===== src/rtl/obi_apb_bridge_n.sv =====
// OBI-to-APB splitter: decodes NUM_TARGETS equal slots above ADDR_BASE onto
// per-target APB ports, with a slot enable mask, decode errors and a PREADY timeout.
module obi_apb_bridge_n #(
  parameter int unsigned       NUM_TARGETS    = 4,
  parameter int unsigned       OBI_AW         = 32,
  parameter int unsigned       OBI_DW         = 32,
  parameter int unsigned       OBI_IDW        = 1,
  parameter logic [OBI_AW-1:0] ADDR_BASE      = 32'h0103_0000,
  parameter int unsigned       SS_SIZE        = 'h100,
  parameter int unsigned       TIMEOUT_CYCLES = 255
) (
  input  logic                          clk,
  input  logic                          reset,
  input  logic                          obi_req,
  output logic                          obi_gnt,
  input  logic [OBI_AW-1:0]             obi_addr,
  input  logic                          obi_we,
  input  logic [OBI_DW/8-1:0]           obi_be,
  input  logic [OBI_DW-1:0]             obi_wdata,
  input  logic [OBI_IDW-1:0]            obi_aid,
  output logic                          obi_rvalid,
  input  logic                          obi_rready,
  output logic [OBI_DW-1:0]             obi_rdata,
  output logic [OBI_IDW-1:0]            obi_rid,
  output logic                          obi_err,
  input  logic [NUM_TARGETS-1:0]        ss_ctrl_icn,
  output logic                          err_pulse,
  output logic [NUM_TARGETS-1:0]        APB_PSEL,
  output logic [NUM_TARGETS-1:0]        APB_PENABLE,
  output logic [OBI_AW-1:0]             APB_PADDR,
  output logic                          APB_PWRITE,
  output logic [OBI_DW-1:0]             APB_PWDATA,
  output logic [OBI_DW/8-1:0]           APB_PSTRB,
  input  logic [NUM_TARGETS*OBI_DW-1:0] APB_PRDATA,
  input  logic [NUM_TARGETS-1:0]        APB_PREADY,
  input  logic [NUM_TARGETS-1:0]        APB_PSLVERR
);

  localparam int unsigned BW     = OBI_DW / 8;
  localparam int unsigned IW     = (NUM_TARGETS > 1) ? $clog2(NUM_TARGETS) : 1;
  localparam int unsigned NP     = 1 << IW;
  localparam int unsigned SS_LOG = $clog2(SS_SIZE);
  localparam int unsigned CW     = (TIMEOUT_CYCLES > 0) ? $clog2(TIMEOUT_CYCLES + 1) : 1;
  localparam logic [OBI_AW:0] WIN_SIZE = (OBI_AW + 1)'(NUM_TARGETS * SS_SIZE);

  typedef enum logic [1:0] {S_IDLE, S_SETUP, S_ACCESS, S_RESP} state_e;

  state_e                 r_state;
  logic [IW-1:0]          r_idx;
  logic [CW-1:0]          r_cnt;
  logic [NUM_TARGETS-1:0] r_psel;
  logic [NUM_TARGETS-1:0] r_penable;
  logic [OBI_AW-1:0]      r_paddr;
  logic                   r_pwrite;
  logic [OBI_DW-1:0]      r_pwdata;
  logic [BW-1:0]          r_pstrb;
  logic                   r_rvalid;
  logic                   r_err;
  logic                   r_err_pulse;
  logic [OBI_DW-1:0]      r_rdata;
  logic [OBI_IDW-1:0]     r_rid;

  logic [OBI_AW-1:0]      w_off;
  logic [IW-1:0]          w_idx;
  logic [NP-1:0]          w_en_pad;
  logic [NP-1:0]          w_rdy_pad;
  logic [NP-1:0]          w_slverr_pad;
  logic                   w_in_win;
  logic                   w_hit;
  logic [NUM_TARGETS-1:0] w_onehot;
  logic                   w_ready;
  logic                   w_slverr;
  logic [OBI_DW-1:0]      w_prdata;
  logic [CW-1:0]          w_cnt_inc;
  logic                   w_timeout;

  // Unsigned offset wraps for addresses below the base; the explicit >= rejects those.
  assign w_off    = obi_addr - ADDR_BASE;
  assign w_idx    = w_off[SS_LOG +: IW];
  assign w_in_win = (obi_addr >= ADDR_BASE) && ({1'b0, w_off} < WIN_SIZE);
  assign w_en_pad = NP'(ss_ctrl_icn);
  assign w_hit    = w_in_win && w_en_pad[w_idx];
  assign w_onehot = NUM_TARGETS'(1) << w_idx;

  // Only the latched target's handshake signals are ever looked at.
  assign w_rdy_pad    = NP'(APB_PREADY);
  assign w_slverr_pad = NP'(APB_PSLVERR);
  assign w_ready      = w_rdy_pad[r_idx];
  assign w_slverr     = w_slverr_pad[r_idx];
  assign w_prdata     = APB_PRDATA[r_idx*OBI_DW +: OBI_DW];

  assign w_cnt_inc = (r_cnt == '1) ? r_cnt : r_cnt + 1'b1;
  assign w_timeout = (TIMEOUT_CYCLES != 0) && (w_cnt_inc == CW'(TIMEOUT_CYCLES));

  assign obi_gnt = obi_req && (r_state == S_IDLE);

  // NOTE: state registers use non-blocking assignments so every flop samples pre-edge values.
  always_ff @(posedge clk) begin
    if (reset) begin
      r_state     <= S_IDLE;
      r_idx       <= '0;
      r_cnt       <= '0;
      r_psel      <= '0;
      r_penable   <= '0;
      r_paddr     <= '0;
      r_pwrite    <= 1'b0;
      r_pwdata    <= '0;
      r_pstrb     <= '0;
      r_rvalid    <= 1'b0;
      r_err       <= 1'b0;
      r_err_pulse <= 1'b0;
      r_rdata     <= '0;
      r_rid       <= '0;
    end else begin
      case (r_state)
        S_IDLE: begin
          if (obi_gnt) begin
            r_rid <= obi_aid;
            if (w_hit) begin
              r_state  <= S_SETUP;
              r_idx    <= w_idx;
              r_psel   <= w_onehot;
              r_paddr  <= obi_addr;
              r_pwrite <= obi_we;
              r_pwdata <= obi_wdata;
              r_pstrb  <= obi_we ? obi_be : '0;
            end else begin
              r_state     <= S_RESP;
              r_rvalid    <= 1'b1;
              r_err       <= 1'b1;
              r_err_pulse <= 1'b1;
              r_rdata     <= '0;
            end
          end
        end
        S_SETUP: begin
          r_state   <= S_ACCESS;
          r_penable <= r_psel;
          r_cnt     <= '0;
        end
        S_ACCESS: begin
          r_cnt <= w_cnt_inc;
          // PREADY is tested first so a response on the limit cycle completes normally.
          if (w_ready) begin
            r_state     <= S_RESP;
            r_psel      <= '0;
            r_penable   <= '0;
            r_rvalid    <= 1'b1;
            r_rdata     <= r_pwrite ? '0 : w_prdata;
            r_err       <= w_slverr;
            r_err_pulse <= w_slverr;
          end else if (w_timeout) begin
            r_state     <= S_RESP;
            r_psel      <= '0;
            r_penable   <= '0;
            r_rvalid    <= 1'b1;
            r_rdata     <= '0;
            r_err       <= 1'b1;
            r_err_pulse <= 1'b1;
          end
        end
        S_RESP: begin
          r_err_pulse <= 1'b0;
          if (obi_rready) begin
            r_state  <= S_IDLE;
            r_rvalid <= 1'b0;
          end
        end
        default: r_state <= S_IDLE;
      endcase
    end
  end

  assign obi_rvalid  = r_rvalid;
  assign obi_rdata   = r_rdata;
  assign obi_rid     = r_rid;
  assign obi_err     = r_err;
  assign err_pulse   = r_err_pulse;
  assign APB_PSEL    = r_psel;
  assign APB_PENABLE = r_penable;
  assign APB_PADDR   = r_paddr;
  assign APB_PWRITE  = r_pwrite;
  assign APB_PWDATA  = r_pwdata;
  assign APB_PSTRB   = r_pstrb;

endmodule


===== config.mk =====
export PLATFORM = ihp-sg13g2
export DESIGN_NAME = obi_apb_bridge_n
export DESIGN_NICKNAME = d
export VERILOG_FILES = /design/src/rtl/obi_apb_bridge_n.sv
export SDC_FILE = /design/constraint.sdc
export NUM_CORES = 1
export LEC_CHECK = 0
export BUFFER_PORTS_ARGS = -buffer_cell sg13g2_buf_2
export CORE_AREA = 22 22 184 187
export CTS_CLUSTER_SIZE = 6
export DETAILED_ROUTE_END_ITERATION = 7
export DIE_AREA = 0 0 206 209
export PLACE_DENSITY = 0.78
export SLEW_MARGIN = 10
export SYNTH_ARGS = -nofsm -noshare
export SYNTH_HDL_FRONTEND = slang
export SYNTH_SLANG_ARGS = --single-unit

===== constraint.sdc =====
create_clock -name clk -period 1.4 [get_ports clk]
set_clock_uncertainty 0.1 [all_clocks]
set_input_delay 0.21 -clock clk [delete_from_list [all_inputs] [get_ports clk]]
set_output_delay 0.21 -clock clk [all_outputs]
set_load 0.1 [all_outputs]

After elaboration in Yosys (flattened, before gate mapping)
Cells that the tools add are included.

operators by class
  mux-type cells = 36
  shift-type cells = 2
  $add $sub $neg = 2
  reduce and logical (&&, ||, !) cells = 15
  $lt $le $gt $ge = 4
  equality and inequality tests = 10

operators by type and width
  kind                      count
  $mux W32                  5
  $shiftx A128 B8 Y32       1
  $pmux W32 S2              1
  $ge A32 B25 Y1 const B    1
  $lt A32 B11 Y1 const B    1
  $sub A32 B25 Y32 const B  1
  $mux W4                   5
  $eq A8 B8 Y1 const B      2
  $pmux W4 S2               2
  $pmux W8 S2               1
  $reduce_and A4 Y1         3
  $mux W2                   5
  $mux W1                   9
  $add A8 B1 Y8 const B     1
  $mux W8                   1
  $ne A2 B2 Y1 const B      4
  $pmux W2 S4               1
  $bmux W1 S2               3
  $lt A2 B3 Y1 const B      2
  $pmux W1 S3               2
  $reduce_and A3 Y1         2
  $reduce_and A5 Y1         1
  $eq A2 B2 Y1 const B      2
  $reduce_and A2 Y1         2
  other kinds (8)           11

storage, ports and cells
  input bits = 214
  flip-flop bits (word level) = 125

Logic depth before layout (Yosys ltp)
Gate-level depths: netlist of run 1.

  word-level depth = 7
  gate-level depth with buffers = 8

Worst setup path before layout of run 1
No wires, ideal clock.

  path kind = register to register
  from = reg r_idx[0]
  to = reg r_rdata[10], in the netlist obi_rdata[10]
  cell stages (with the launch flop) = 8
  path buffers = 2
  setup time = 0.129 ns
  arrival = 1.433 ns
  data required time = 1.171 ns
  setup slack = -0.263 ns
  cells stage by stage = dfrbpq_1 buf_8 mux4_1 a21o_1 o21ai_1 a21oi_2 buf_8 o21ai_1

on the way
  longest elaborated chain between the ends = 4

RTL lines
  item                                                       RTL line  text
  start: declaration                                         49        logic [IW-1:0] r_idx;
  start signal: assignment                                   121       r_idx <= w_idx;
  $shiftx A128 B8 Y32 / $bmux W1 S2 (equally long branches)  90, 88
  $mux W32 / $mux W1 (equally long branches)                 149, 88
  $mux W32 / $ne A3 B3 Y1 (equally long branches)            --
  $pmux W32 S2 / $reduce_and A4 Y1 (equally long branches)   --
  end signal: assignment                                     149       r_rdata <= r_pwrite ? '0 : w_prdata;
  end: declaration                                           60        logic [OBI_DW-1:0] r_rdata;

Parallel ways exist; a longest one is shown, timed or not. The select of a mux whose other input is x is not followed.
A chain may end at the register's enable or synchronous reset.

Worst setup path after layout of run 1
  from = reg r_state[0]
  to = reg r_paddr[2], in the netlist APB_PADDR[2]

on the way
  longest elaborated chain between the ends = 3

RTL lines
  item                           RTL line  text
  start: declaration             48        state_e r_state;
  start signal: assignment       100       r_state <= S_IDLE;
  start signal: assignment       120       r_state <= S_SETUP;
  start signal: assignment       128       r_state <= S_RESP;
  $logic_not A2 Y1 *             95, 115
  $logic_and A1 B1 Y1            95        assign obi_gnt = obi_req && (r_state == S_IDLE);
  $reduce_and A3 Y1 (no line) *  --
  end signal: assignment         123       r_paddr <= obi_addr;
  end: declaration               53        logic [OBI_AW-1:0] r_paddr;

Every way passes the cells marked *; elsewhere a longest branch is shown, timed or not.

==> results of run 1 <==
cell type report:
cell class / instances / area [um2]
fillers: 1200 / 8040
repair buffers: 489 / 4970
clock buffers: 50 / 1510
multi-input cells: 410 / 4720
clock inverters: 5 / 27.2
flip-flops and latches: 123 / 6030
inverters: 17 / 98.0
tie cells: 123 / 893
cells in the final DEF, fill, tap and decap left out, drive strengths merged:
cell type    count
a22oi            6
nor3             4
a21oi           66
nand2b           5
or2              2
nand2           82
nor4             7
and2            22
a221oi           5
and3             2
a21o             3
or4              1
or3              1
dlygate4sd3     48
buf            491
mux4            35
nor2            13
tiehi          123
nor2b            3
and4             2
nand4           10
nand3           47
dfrbpq         123
o21ai           93
inv             22
mux2             1
routing by layer:
| metal | share of wire, % | vias to the layer above |
|---|---|---|
| Metal1 | - | 3420 |
| Metal2 | 53 | 3034 |
| Metal3 | 44 | 175 |
| Metal4 | 3.2 | 6 |
| Metal5 | 0.099 | - |
state kept, by name (all words and copies together) (netlist names):
name,count
r_idx,1
r_cnt,8
APB_PENABLE,4
APB_PWRITE,1
APB_PSTRB,4
APB_PWDATA,32
obi_rid,1
r_state,2
obi_rdata,32
obi_rvalid,1
APB_PADDR,31
APB_PSEL,4
err_pulse,1
obi_err,1
synth_stat cells:
cell        n  area, um2
or2_1       2       18.1
nand2_2     1       10.9
nor4_2      2       43.5
buf_1      33        240
a21o_1      3       38.1
inv_2       1       7.26
mux2_1      1       18.1
o21ai_1    93        844
and4_1      2       29.0
and3_1      2       25.4
nand3_1    47        426
nand2b_1    5       45.4
or3_1       1       12.7
a21oi_1    65        590
mux4_1     35       1330
or4_1       1       14.5
tiehi       1       7.26
nor3_1      4       36.3
buf_4       6       87.1
nor2_1     13       94.3
nor4_1      5       54.4
nand4_1    10        109
nand2_1    81        588
a221oi_1    5       72.6
a22oi_1     6       65.1
a21oi_2     1       14.5
inv_1      16       87.1
dfrbpq_1  123       6030
and2_1     22        200
buf_2      11       99.8
nor2b_1     3       27.2
buf_8       6        142
worst min-delay path: stages:
cell     delay [ns]
buf_2          0.07
buf_1          0.11
nand3_1        0.05
a21oi_1        0.05
repair_timing:
action	CTS	global route
setup buffers	2	8
gates resized for setup	14	7
hold endpoints to repair	48	0
pin swaps	2	3
hold buffers	48	0
endpoints found under the setup margin	6	20
cell families (layout without fill, tap and decap cells):
logic type,count (synthesis),in the layout,share of synthesized area [%]
buffers and inverters,73,561,5.81
and+or+nand+nor,201,201,15.2
AOI/OAI and AO/OA,173,173,14.2
DFF,123,123,52.8
muxes,36,36,11.9
other,1,123,0.0636
where the power goes:
| part | internal (mW) | total (mW) | switching [mW] |
|---|---|---|---|
| clock | 3.40 | 4.72 | 1.32 |
| sequential | 4.84 | 4.86 | 0.0234 |
| combinational | 0.414 | 0.952 | 0.538 |
| total | 8.65 | 10.5 | 1.88 |
worst max path at each step:
| stage | start | slack [ns] | cells after the start | to |
|---|---|---|---|---|
| finish | r_state[0] | 0.07 | 9 | APB_PADDR[2] |
| global route | r_state[0] | -0.01 | 9 | APB_PADDR[2] |
| CTS | r_idx[0] | 0.003 | 3 | APB_PADDR[8] |
| detailed placement | obi_addr[27] | -0.22 | 8 | obi_rdata[6] |
| global placement | obi_addr[27] | -0.17 | 8 | obi_rdata[0] |
| floorplan | r_idx[0] | -0.08 | 7 | obi_rdata[0] |
==> impl.org, run 1 <==
** Floorplanning
- The initial utilization of the core area, before any placement, comes to 43.4%.
- Die height :: roughly 210 um
- The floorplan has between 40 and 50 rows.
- From left edge to right edge, the die measures roughly 200 um.
- 328 I/O pins were placed.
- Across the placement rows, the number of tap cells is 0.
- The die covers approximately 43000 um2.
- Core Footprint :: between 20000 and 30000 um2

** Timing
- The number of failing hold endpoints at the final stage came to 0.
- Final worst-path cycle share :: a little over nine tenths
- Setup violations remaining at the end of the flow were counted as 0.
- The tightest hold path in the finished design has a slack of about 0.055 ns.
- The number of max-fanout violations in the final report was 1.
- The worst path in the final design needs a cycle of about 1.3 ns, including I/O delays and setup.
- Final Max Slew Viols :: 0
- At the pin with the least slew margin, the transition time is 0.325 ns.
- Setup repair after global routing could not meet its margin everywhere.
- Across all setup checks in the final design, the least slack found is around 0.069 ns.
- Max Freq :: about 0.75 GHz
- For the final routed database, the setup TNS stands at 0 ns.
- The worst pin sits at a relative slew slack of 87.0%.

** Min path
- Worst hold path stage count :: 4
- Hold Path Class :: in2reg
- Worst min-delay path startpoint :: obi_addr[9]
- Min-Delay Endpoint :: APB_PADDR[9]

** Logic synthesis
- Summing every instance area after synthesis gives 11400 um2.
- Counting flops and latches in the post-synthesis netlist gives between 100 and 150.
- Synth Warn # :: 1
- Instance count of the mapped netlist :: between 600 and 700
- Avg Inst Size Synth :: 18.8 um2
- Yosys cell types :: 32
- Share of the yosys chip area belonging to registers :: 52.8%

** Run
- Across the run, the number of max-cap violations was 0.

** Critical path
- Launch point of the worst reg-to-reg path :: r_state[0]
- STA classifies the critical path startpoint as a register.
- The worst register-to-register path has a setup slack of between 0.06 and 0.07 ns.
- Cell with the most instances on the worst path :: buf_1
- Critical path type :: reg2reg
- The critical path contains buffers and inverters numbering 5 combined.
- Cell-by-cell trace of the critical path :: nor2_2, nand2_2, inv_4, buf_16, buf_1, buf_1, buf_1, nand3_1, a21oi_1
- At the worst endpoint, the arrival time is between 1 and 1.5 ns.
- Data on the critical path is required at its endpoint by around 1.5 ns.
- End of the worst register-to-register path :: APB_PADDR[2]
- On the critical path, the stage with the largest delay is an instance of dfrbpq_2.
- Cell family with most CP delay :: buffers and inverters
- FF-to-FF path depth :: 9
- Largest fanout on the critical path :: 7
- In this design, the stage delay of the slowest critical-path cell is approximately 0.2 ns.
- Nature of the critical path endpoint :: register

** Clock network
- Maximum level of the CTS H-tree :: 5
- The later pin in the worst-skew pair is clocked with a latency of between 0.3 and 0.4 ns.
- Counting every sink on the clock net gives between 100 and 150.
- TritonCTS Buffers :: 49
- Clock Pin Slew Worst Setup and Hold Paths :: approximately 0.02 ns
- TritonCTS built the clock tree.
- CTS placed an instance of buf_8 at the clock tree root.
- In this run the deepest clock path goes through 3 buffers.

** Placed design
- Detailed placement ended at an HPWL of 28.7 mm.
- In this run the cell area measured after placement is approximately 16000 um2.
- In this run the tool buffered the top-level ports with 327 buffer cells.
- The congestion estimate from routability-driven global placement came to a little over 0.6.
- Placed instance count :: around 1.1k
- At the placement stage, the worst setup path has a slack of -0.218 ns.

** Global routing
- In this run the most used layer during global routing was Metal2.
- The total overflow left after global routing is 0.
- The via count of the first global-routing pass was around 6.8k.
- Number of antenna violations at the first check in global routing :: 0
- Global routing used between 10% and 20% of the available tracks.
- Fraction of Metal3 tracks used by global routing :: 16.8%
- In the global route stage, Metal4 resource usage came out at less than 1%.
- In the global route stage, Metal2 resource usage came out at 27.8%.
- Entering global routing, the biggest net connects 17 pins.
- The first global-routing pass estimated around 52 mm of wire.

** Detailed routing
- DRC violation total after the first TritonRoute iteration :: ~310
- The first detailed-routing pass ran for 4 iterations.
- Routed length on Metal2 :: around 19 mm
- Wires add up to between 30 and 40 mm.
- Final routed wire length divided by cell count :: between 20 and 30 um
- Once detail routing completed, the nets flagged for antenna violations numbered 0.
- In the routed layout, each cell is associated on average with a via count of between 5 and 6.
- Summed over all nets, wire length on Metal3 after detailed routing comes to between 15 and 20 mm.
- Metal4 wire len :: between 1 and 1.5 mm
- Summing over every cut layer, the via total after detailed routing is between 6k and 7k.
- DRC errors left :: 0

** Power and ir drop
- After layout, the design draws a total of between 10 and 15 mW.
- Summed over all cells, the static leakage comes to 660 nW.
- Dividing total power by cell area gives a power density of around 580 nW/um2.
- IR Drop Worst-Case VDD :: between 10 and 15 mV

** Finish
- The repair_antennas step left the layout with diodes totalling 0.
- After the flow finishes, the layout carries non-filler instances totaling around 1.2k.
- Utilization after layout :: between 60 and 70%
- Area growth, synth to finish :: 60.0%
- Layout cell share with drive strength beyond 1 :: about a third
- The finished cells cover around 18000 um2.
- The final layout contains roughly 1.4k nets.

** Outcome
- Violations in the final reports :: max-fanout violations
- The run finished, with violations left.
No activity file was read; power rests on OpenSTA's default activity.
==> run 2, diff against run 1 <==
--- a/config.mk
+++ b/config.mk
@@ -10,7 +10,7 @@
 export CTS_CLUSTER_SIZE = 6
 export DETAILED_ROUTE_END_ITERATION = 7
 export DIE_AREA = 0 0 206 209
-export PLACE_DENSITY = 0.78
+export PLACE_DENSITY = 0.8
 export SLEW_MARGIN = 10
 export SYNTH_ARGS = -nofsm -noshare
 export SYNTH_HDL_FRONTEND = slang
==> impl.org, run 2 (synthesis gave the netlist of run 1 again) <==
** Min path
- Worst min-delay path startpoint :: obi_addr[9]
- Hold Path Class :: in2reg

** Power and ir drop
- Power density relative to cell area :: just under 600 nW/um2
- IR Drop Worst-Case VDD :: 8.05 mV
- Lkg Pwr :: ~660 nW

** Critical path
- Critical path type :: reg2reg
- STA classifies the critical path startpoint as a register.
- Tracing the worst setup path back leads to its startpoint at r_idx[0].
- The worst register-to-register path begins at r_idx[0].
- Worst endpoint data arrival time :: 1.52 ns
- In this run the worst path has a maximum fanout of 6.
- Register-to-Register Setup Slack :: between 0.01 and 0.015 ns
- Nature of the critical path endpoint :: register
- Data on the critical path is required at its endpoint by between 1.5 and 2 ns.

** Timing
- Adding up every negative setup slack in the final design gives 0 ns.
- Headroom to the max-slew limit came out at approximately nine tenths.
- Setup slack on the critical path of the routed design comes to roughly 0.013 ns.
- The final number of max-transition violations came to 0.
- Pins over their fanout limit :: 1
- Dividing the final minimum period by the clock period gives between 90% and 100%.
- The number of failing hold endpoints at the final stage came to 0.
- Final min period :: ~1.4 ns
- Setup violations remaining at the end of the flow were counted as 0.
- At the pin with the least slew margin, the transition time is roughly 0.29 ns.
- Setup repair after global routing could not meet its margin everywhere.
- Max Freq :: approximately 0.72 GHz

** Finish
- Design Area, Final :: 18300 um2
- Post-layout net count :: approximately 1.4k
- Once layout is complete, the cells apart from fillers number around 1.2k.
- Utilization after layout :: between 60% and 70%
- The repair_antennas step left the layout with diodes totalling 0.
- Leaving out fill and tap cells, the most frequent cell in the layout is buf_2.
- Layout cell share with drive strength beyond 1 :: 35.0%
- Commonest cells after routing, fill and taps aside :: buf_2 (343), tiehi (123), dfrbpq_1 (120), o21ai_1 (93), nand2_1 (81)
- Area growth, synth to finish :: 60.3%

** Detailed routing
- DRC errors left :: 0
- Via-per-instance ratio :: 5.47
- Wires add up to between 30 and 40 mm.
- Routed length on Metal2 :: roughly 20 mm
- After the first detailed-routing iteration, the DRC count stood at ~360.
- Final routed wire length divided by cell count :: roughly 30 um
- Summed over all nets, wire length on Metal4 after detailed routing comes to between 1 and 1.5 mm.
- Before antenna repair, the detailed router went through 4 iterations.
- Total number of vias :: 6653
- Once detail routing completed, the nets flagged for antenna violations numbered 0.
- Sum of Metal3 wire segment lengths after detailed routing :: between 15 and 20 mm

** Clock network
- The number of clock buffers added by TritonCTS is between 40 and 50.
- Clock latency on the worst-skew pair :: ~0.37 ns
- Clock Pin Slew Worst Setup and Hold Paths :: ~0.020 ns
- Clock tree from TritonCTS :: done
- The clock tree synthesis step divided the H-tree into 5 levels.
- CTS root buffer :: buf_8
- The clock drives approximately 120 sinks.
- Maximum buffer depth of the clock tree :: 3

** Global routing
- Metal4 global-route usage :: 0.303%
- The number of antenna violations at the first check in global routing is 0.
- Maximum number of pins on one net before global-route repair :: 17
- Tot GR Track Use :: 11.1%
- Fraction of Metal3 tracks used by global routing :: 17.1%
- GRT Metal2 Usage :: 28.1%
- Via count of the first global-routing pass :: ~6.8k
- The first global-routing pass estimated around 53 mm of wire.
- Gr busiest metal :: Metal2
- Total global routing overflow :: 0

** Placed design
- Timing analysis after detailed placement gives a worst setup slack of -0.275 ns.
- Placed Instance Area :: roughly 16000 um2
- Final weighted congestion in routability-driven placement :: between 0.6 and 0.7
- HPWL after DPL :: between 20 and 30 mm
- Port buffering added between 300 and 400 buffers.
- Counting tap cells, the placed design contains a total of about 1.1k instances.

** Floorplanning
- The die covers roughly 43000 um2.
- Once the floorplan was initialized, standard cells occupied 43.4% of the core.
- Die Wd :: roughly 210 um
- The floorplan step set the die height to 209 um.
- After floorplanning, the core was sized to cover ~26000 um2.
- The floorplan has between 40 and 50 rows.
- Tap cell count :: 0
- between 300 and 400 I/O pins were placed.

** Run
- Across the run, the number of max-cap violations was 0.

** Outcome
- Violations in the final reports :: max-fanout violations
- Status :: complete, but fails checks
## run 2: critical path, cell delays in order, from the launching register on
cell      delay [ns]
dfrbpq_2        0.20
mux4_1          0.26
a21o_1          0.15
o21ai_1         0.16
a21oi_2         0.07
buf_8           0.10
buf_2           0.11
o21ai_1         0.10
## run 2: layout make-up
class	instances	area [um2]
Fill cell	1197	8010
Sequential cell	123	6030
Multi-Input combinational cell	410	4720
Inverter	17	98.0
Timing Repair Buffer	488	5000
Tie cell	123	893
Clock inverter	5	27.2
Clock buffer	50	1510
## run 2: per-layer routing
layer | vias up | part of all wire [%]
Metal5 | - | 0
Metal4 | 0 | 3.5
Metal3 | 201 | 43
Metal2 | 3039 | 53
Metal1 | 3413 | -
## run 2: stage by stage
stage	total power [mW]	hold WS [ns]
4_1_cts	10.5	0.0442
5_1_grt	10.8	0.0571
3_5_place_dp	5.71	0.164
2_1_floorplan	5.35	0.180
3_3_place_gp	5.70	0.163
6_report	10.6	0.0574
## run 2: final timing paths
check | end | depth (start not counted)
max | obi_rdata[18] | 7
min | APB_PADDR[9] | 4
max reg2reg | obi_rdata[18] | 7
min reg2reg | APB_PADDR[11] | 1
## run 2: timing repair
item,in CTS,in global routing
resized for setup,11,11
setup buffers,1,7
setup endpoints to repair,6,52
pin swaps,2,3
hold buffers,49,0
hold endpoints to repair,50,0
## run 2: power by group
group          internal [mW]  total (mW)  switching (mW)
Clock                   3.40        4.72            1.32
Sequential              4.84        4.86          0.0224
Combinational          0.432       0.983           0.552
==> run 3, diff against run 2 <==
--- a/config.mk
+++ b/config.mk
@@ -6,11 +6,12 @@
 export NUM_CORES = 1
 export LEC_CHECK = 0
 export BUFFER_PORTS_ARGS = -buffer_cell sg13g2_buf_2
-export CORE_AREA = 22 22 184 187
+export CORE_AREA = 22 22 172 175
 export CTS_CLUSTER_SIZE = 6
 export DETAILED_ROUTE_END_ITERATION = 7
-export DIE_AREA = 0 0 206 209
-export PLACE_DENSITY = 0.8
+export DIE_AREA = 0 0 194 197
+export PLACE_DENSITY = 0.88
+export RECOVER_POWER = 50
 export SLEW_MARGIN = 10
 export SYNTH_ARGS = -nofsm -noshare
 export SYNTH_HDL_FRONTEND = slang
==> constraint.sdc (replaced) <==
create_clock -name clk -period 1.7 [get_ports clk]
set_clock_uncertainty 0.1 [all_clocks]
set_input_delay 0.255 -clock clk [delete_from_list [all_inputs] [get_ports clk]]
set_output_delay 0.255 -clock clk [all_outputs]
set_load 0.1 [all_outputs]
==> impl.org, run 3 (synthesis gave the netlist of run 1 again) <==
** Global routing
- Maximum number of pins on one net before global-route repair :: 17
- The via count of the first global-routing pass was ~6.9k.
- First-pass GRT wire length :: roughly 54 mm
- The number of antenna violations at the first check in global routing came to 0.
- Total global routing overflow :: 0
- In the global route stage, overall resource usage came out at between 10% and 20%.

** Finish
- The post-route netlist has between 20 and 25% of its cells at a drive strength greater than 1.
- Antenna cells :: 0
- Filler instances :: ~950
- Non-filler cells, final :: 1189
- Area growth, synth to finish :: 53.7%
- Most frequent standard cell in the layout excluding fill and tap cells :: buf_2
- Utilization after layout :: 77.4%
- Post-layout net count :: 1400
- The library cells used most frequently in the layout, excluding fill and tap cells, are buf_2 (235), buf_1 (174), dfrbpq_1 (123), tiehi (123), o21ai_1 (93).
- Design Area, Final :: around 18000 um2

** Detailed routing
- Total Routed Length :: between 30 and 40 mm
- In the routed design, unresolved DRC markers number 0.
- Via-per-instance ratio :: between 5 and 6
- Antenna Nets Post-Route :: 0
- DRC violation total after the first TritonRoute iteration :: 438
- Final routed wire length divided by cell count :: 31.2 um
- The routed layout has about 6.9k vias.
- First drt pass iteration count :: 4

** Timing
- Setup violations remaining at the end of the flow were counted as 0.
- The number of max-fanout violations in the final report came to 1.
- The number of failing hold endpoints at the final stage is 0.
- Derived from the worst setup path, the maximum achievable clock frequency is around 0.62 GHz.
- The final number of max-transition violations came to 0.
- After layout, the minimum clock period comes to 1.60 ns.
- Of the available clock period, the critical path in the final layout requires a little over nine tenths.
- For the final routed database, the setup TNS stands at 0 ns.
- Worst slew margin :: between 80 and 90%
- Worst Max-Slew Pin Slew :: 0.465 ns

** Critical path
- Critical path type :: reg2out
- In this run the worst path has a maximum fanout of 8.
- The worst setup path is launched from a register.
- On the critical path the largest part of the delay comes from buffers and inverters.
- Worst endpoint data arrival time :: 1.25 ns
- Cell-by-cell trace of the critical path :: nor2_2, nand2_2, inv_2, buf_2, buf_2, buf_16
- Maximum single-stage delay on the critical path :: roughly 0.25 ns
- The number of buffers and inverters on the critical path is 4.
- Slowest stage cell on the critical path :: dfrbpq_1
- The cell that appears most often on the critical path is buf_2.
- Nature of the critical path endpoint :: output pin
- STA puts the critical path data required time at between 1 and 1.5 ns.

** Placed design
- Final weighted congestion in routability-driven placement :: approximately 0.60
- The count of buffers added on input and output ports is approximately 330.
- Placed instance count :: ~1.1k
- HPWL after DPL :: 28.7 mm
- The placed instances occupy a cell area of approximately 15000 um2.

** Power and ir drop
- The analysis attributes to net switching a power of 1.56 mW.
- IR Drop Worst-Case VDD :: 12.4 mV
- Switching part of the total power :: a little under a fifth
- Lkg Pwr :: 461 nW
- Per report_power, the combinational group accounts for ~8.6% of the total.
- Internal power comes to 7.07 mW.
- Clock Power Share :: between 40% and 50%
- Sequential Power Share :: between 40% and 50%
- For this design the ratio of total power to cell area is around 490 nW/um2.
- Overall power consumption after layout is estimated at ~8.6 mW.

** Outcome
- The flow ran to the end, but the final reports show violations.
- Violations in the final reports :: max-fanout violations

** Floorplanning
- 328 I/O pins were placed.
- Initial cell density of the core :: between 50% and 60%
- Tap cell count :: 0
- Core Footprint :: 22600 um2
- After floorplanning, the core was divided into 40 placement rows.
- Die footprint :: around 38000 um2
- The die is slightly below 200 um wide.
- Die height :: ~200 um

** Clock network
- Maximum level of the CTS H-tree :: 5
- Clock tree from TritonCTS :: done
- The later pin in the worst-skew pair is clocked with a latency of approximately 0.36 ns.
- After clock tree synthesis, the clock-pin slew on the worst setup and hold paths is about 0.02 ns.
- CTS Sinks :: approximately 120
- CTS root buffer :: buf_8
- In this run, CTS created clock tree buffers numbering between 40 and 50.
- Maximum buffer depth of the clock tree :: 3

** Run
- Maximum capacitance violations :: 0

** Min path
- In this run the worst hold path is classified as in2reg.
-- run 3: cell types whose count changed in the layout (fill, tap and decap cells not counted), sizes merged --
cell | previous run | this run
buf | 489 | 465
dlygate4sd3 | 49 | 46
-- run 3: tightest hold or removal path: cells and delay by family --
kind            cells  cell delay [ns]
compound gates      1             0.06
simple gates        1             0.05
buf+inv             1             0.09
-- run 3: area by class of cell --
type	instances	area [um2]	share of cell area (%)
Sequential cell	123	6030	34.4
Multi-Input combinational cell	410	4700	26.8
Clock inverter	5	27.2	0.155
Timing Repair Buffer	462	4290	24.5
Tie cell	123	893	5.09
Clock buffer	49	1500	8.58
Inverter	17	94.3	0.538
-- run 3: metal layers --
| metal | routed length (um) | share of wire, % | vias up | global-route usage, % |
|---|---|---|---|---|
| Metal5 | 80 | 0.22 | - | 0 |
| Metal2 | 19700 | 53 | 3200 | 33.5 |
| Metal1 | - | - | 3361 | - |
| Metal3 | 15000 | 40 | 296 | 17.8 |
| Metal4 | 2250 | 6.1 | 4 | 1.27 |
-- run 3: worst paths after layout --
kind         slack, ns             to     startpoint  cells after the start
max                0.1        obi_gnt     r_state[0]                      6
max reg2reg       0.11   obi_rdata[0]       r_idx[0]                      6
min reg2reg       0.17  APB_PADDR[14]  APB_PADDR[14]                      1
min               0.03   APB_PSTRB[3]         obi_we                      3
-- run 3: metrics by stage --
step	hold WS [ns]	worst slack, ns
6_report	0.0301	0.0962
5_1_grt	0.0157	-0.0159
4_1_cts	0.00954	0.0169
3_5_place_dp	0.164	-0.0677
3_3_place_gp	0.163	-0.0358
2_1_floorplan	0.180	0.0374
-- run 3: power by group through the flow --
stage          Sequential, mW  Combinational [mW]  Clock [mW]
6_report                 4.00               0.741        3.88
5_1_grt                  4.01               0.788        4.05
4_1_cts                  4.00               0.728        3.90
3_5_place_dp             4.03               0.658           0
3_3_place_gp             4.03               0.644           0
2_1_floorplan            4.16               0.250           0
-- run 3: what timing repair did --
item / 4_1_cts / 5_1_grt
hold endpoints to repair: 46 / 0
setup buffers: 0 / 0
hold buffers: 46 / 0
endpoints found under the setup margin: 0 / 1
resized for setup: 0 / 2
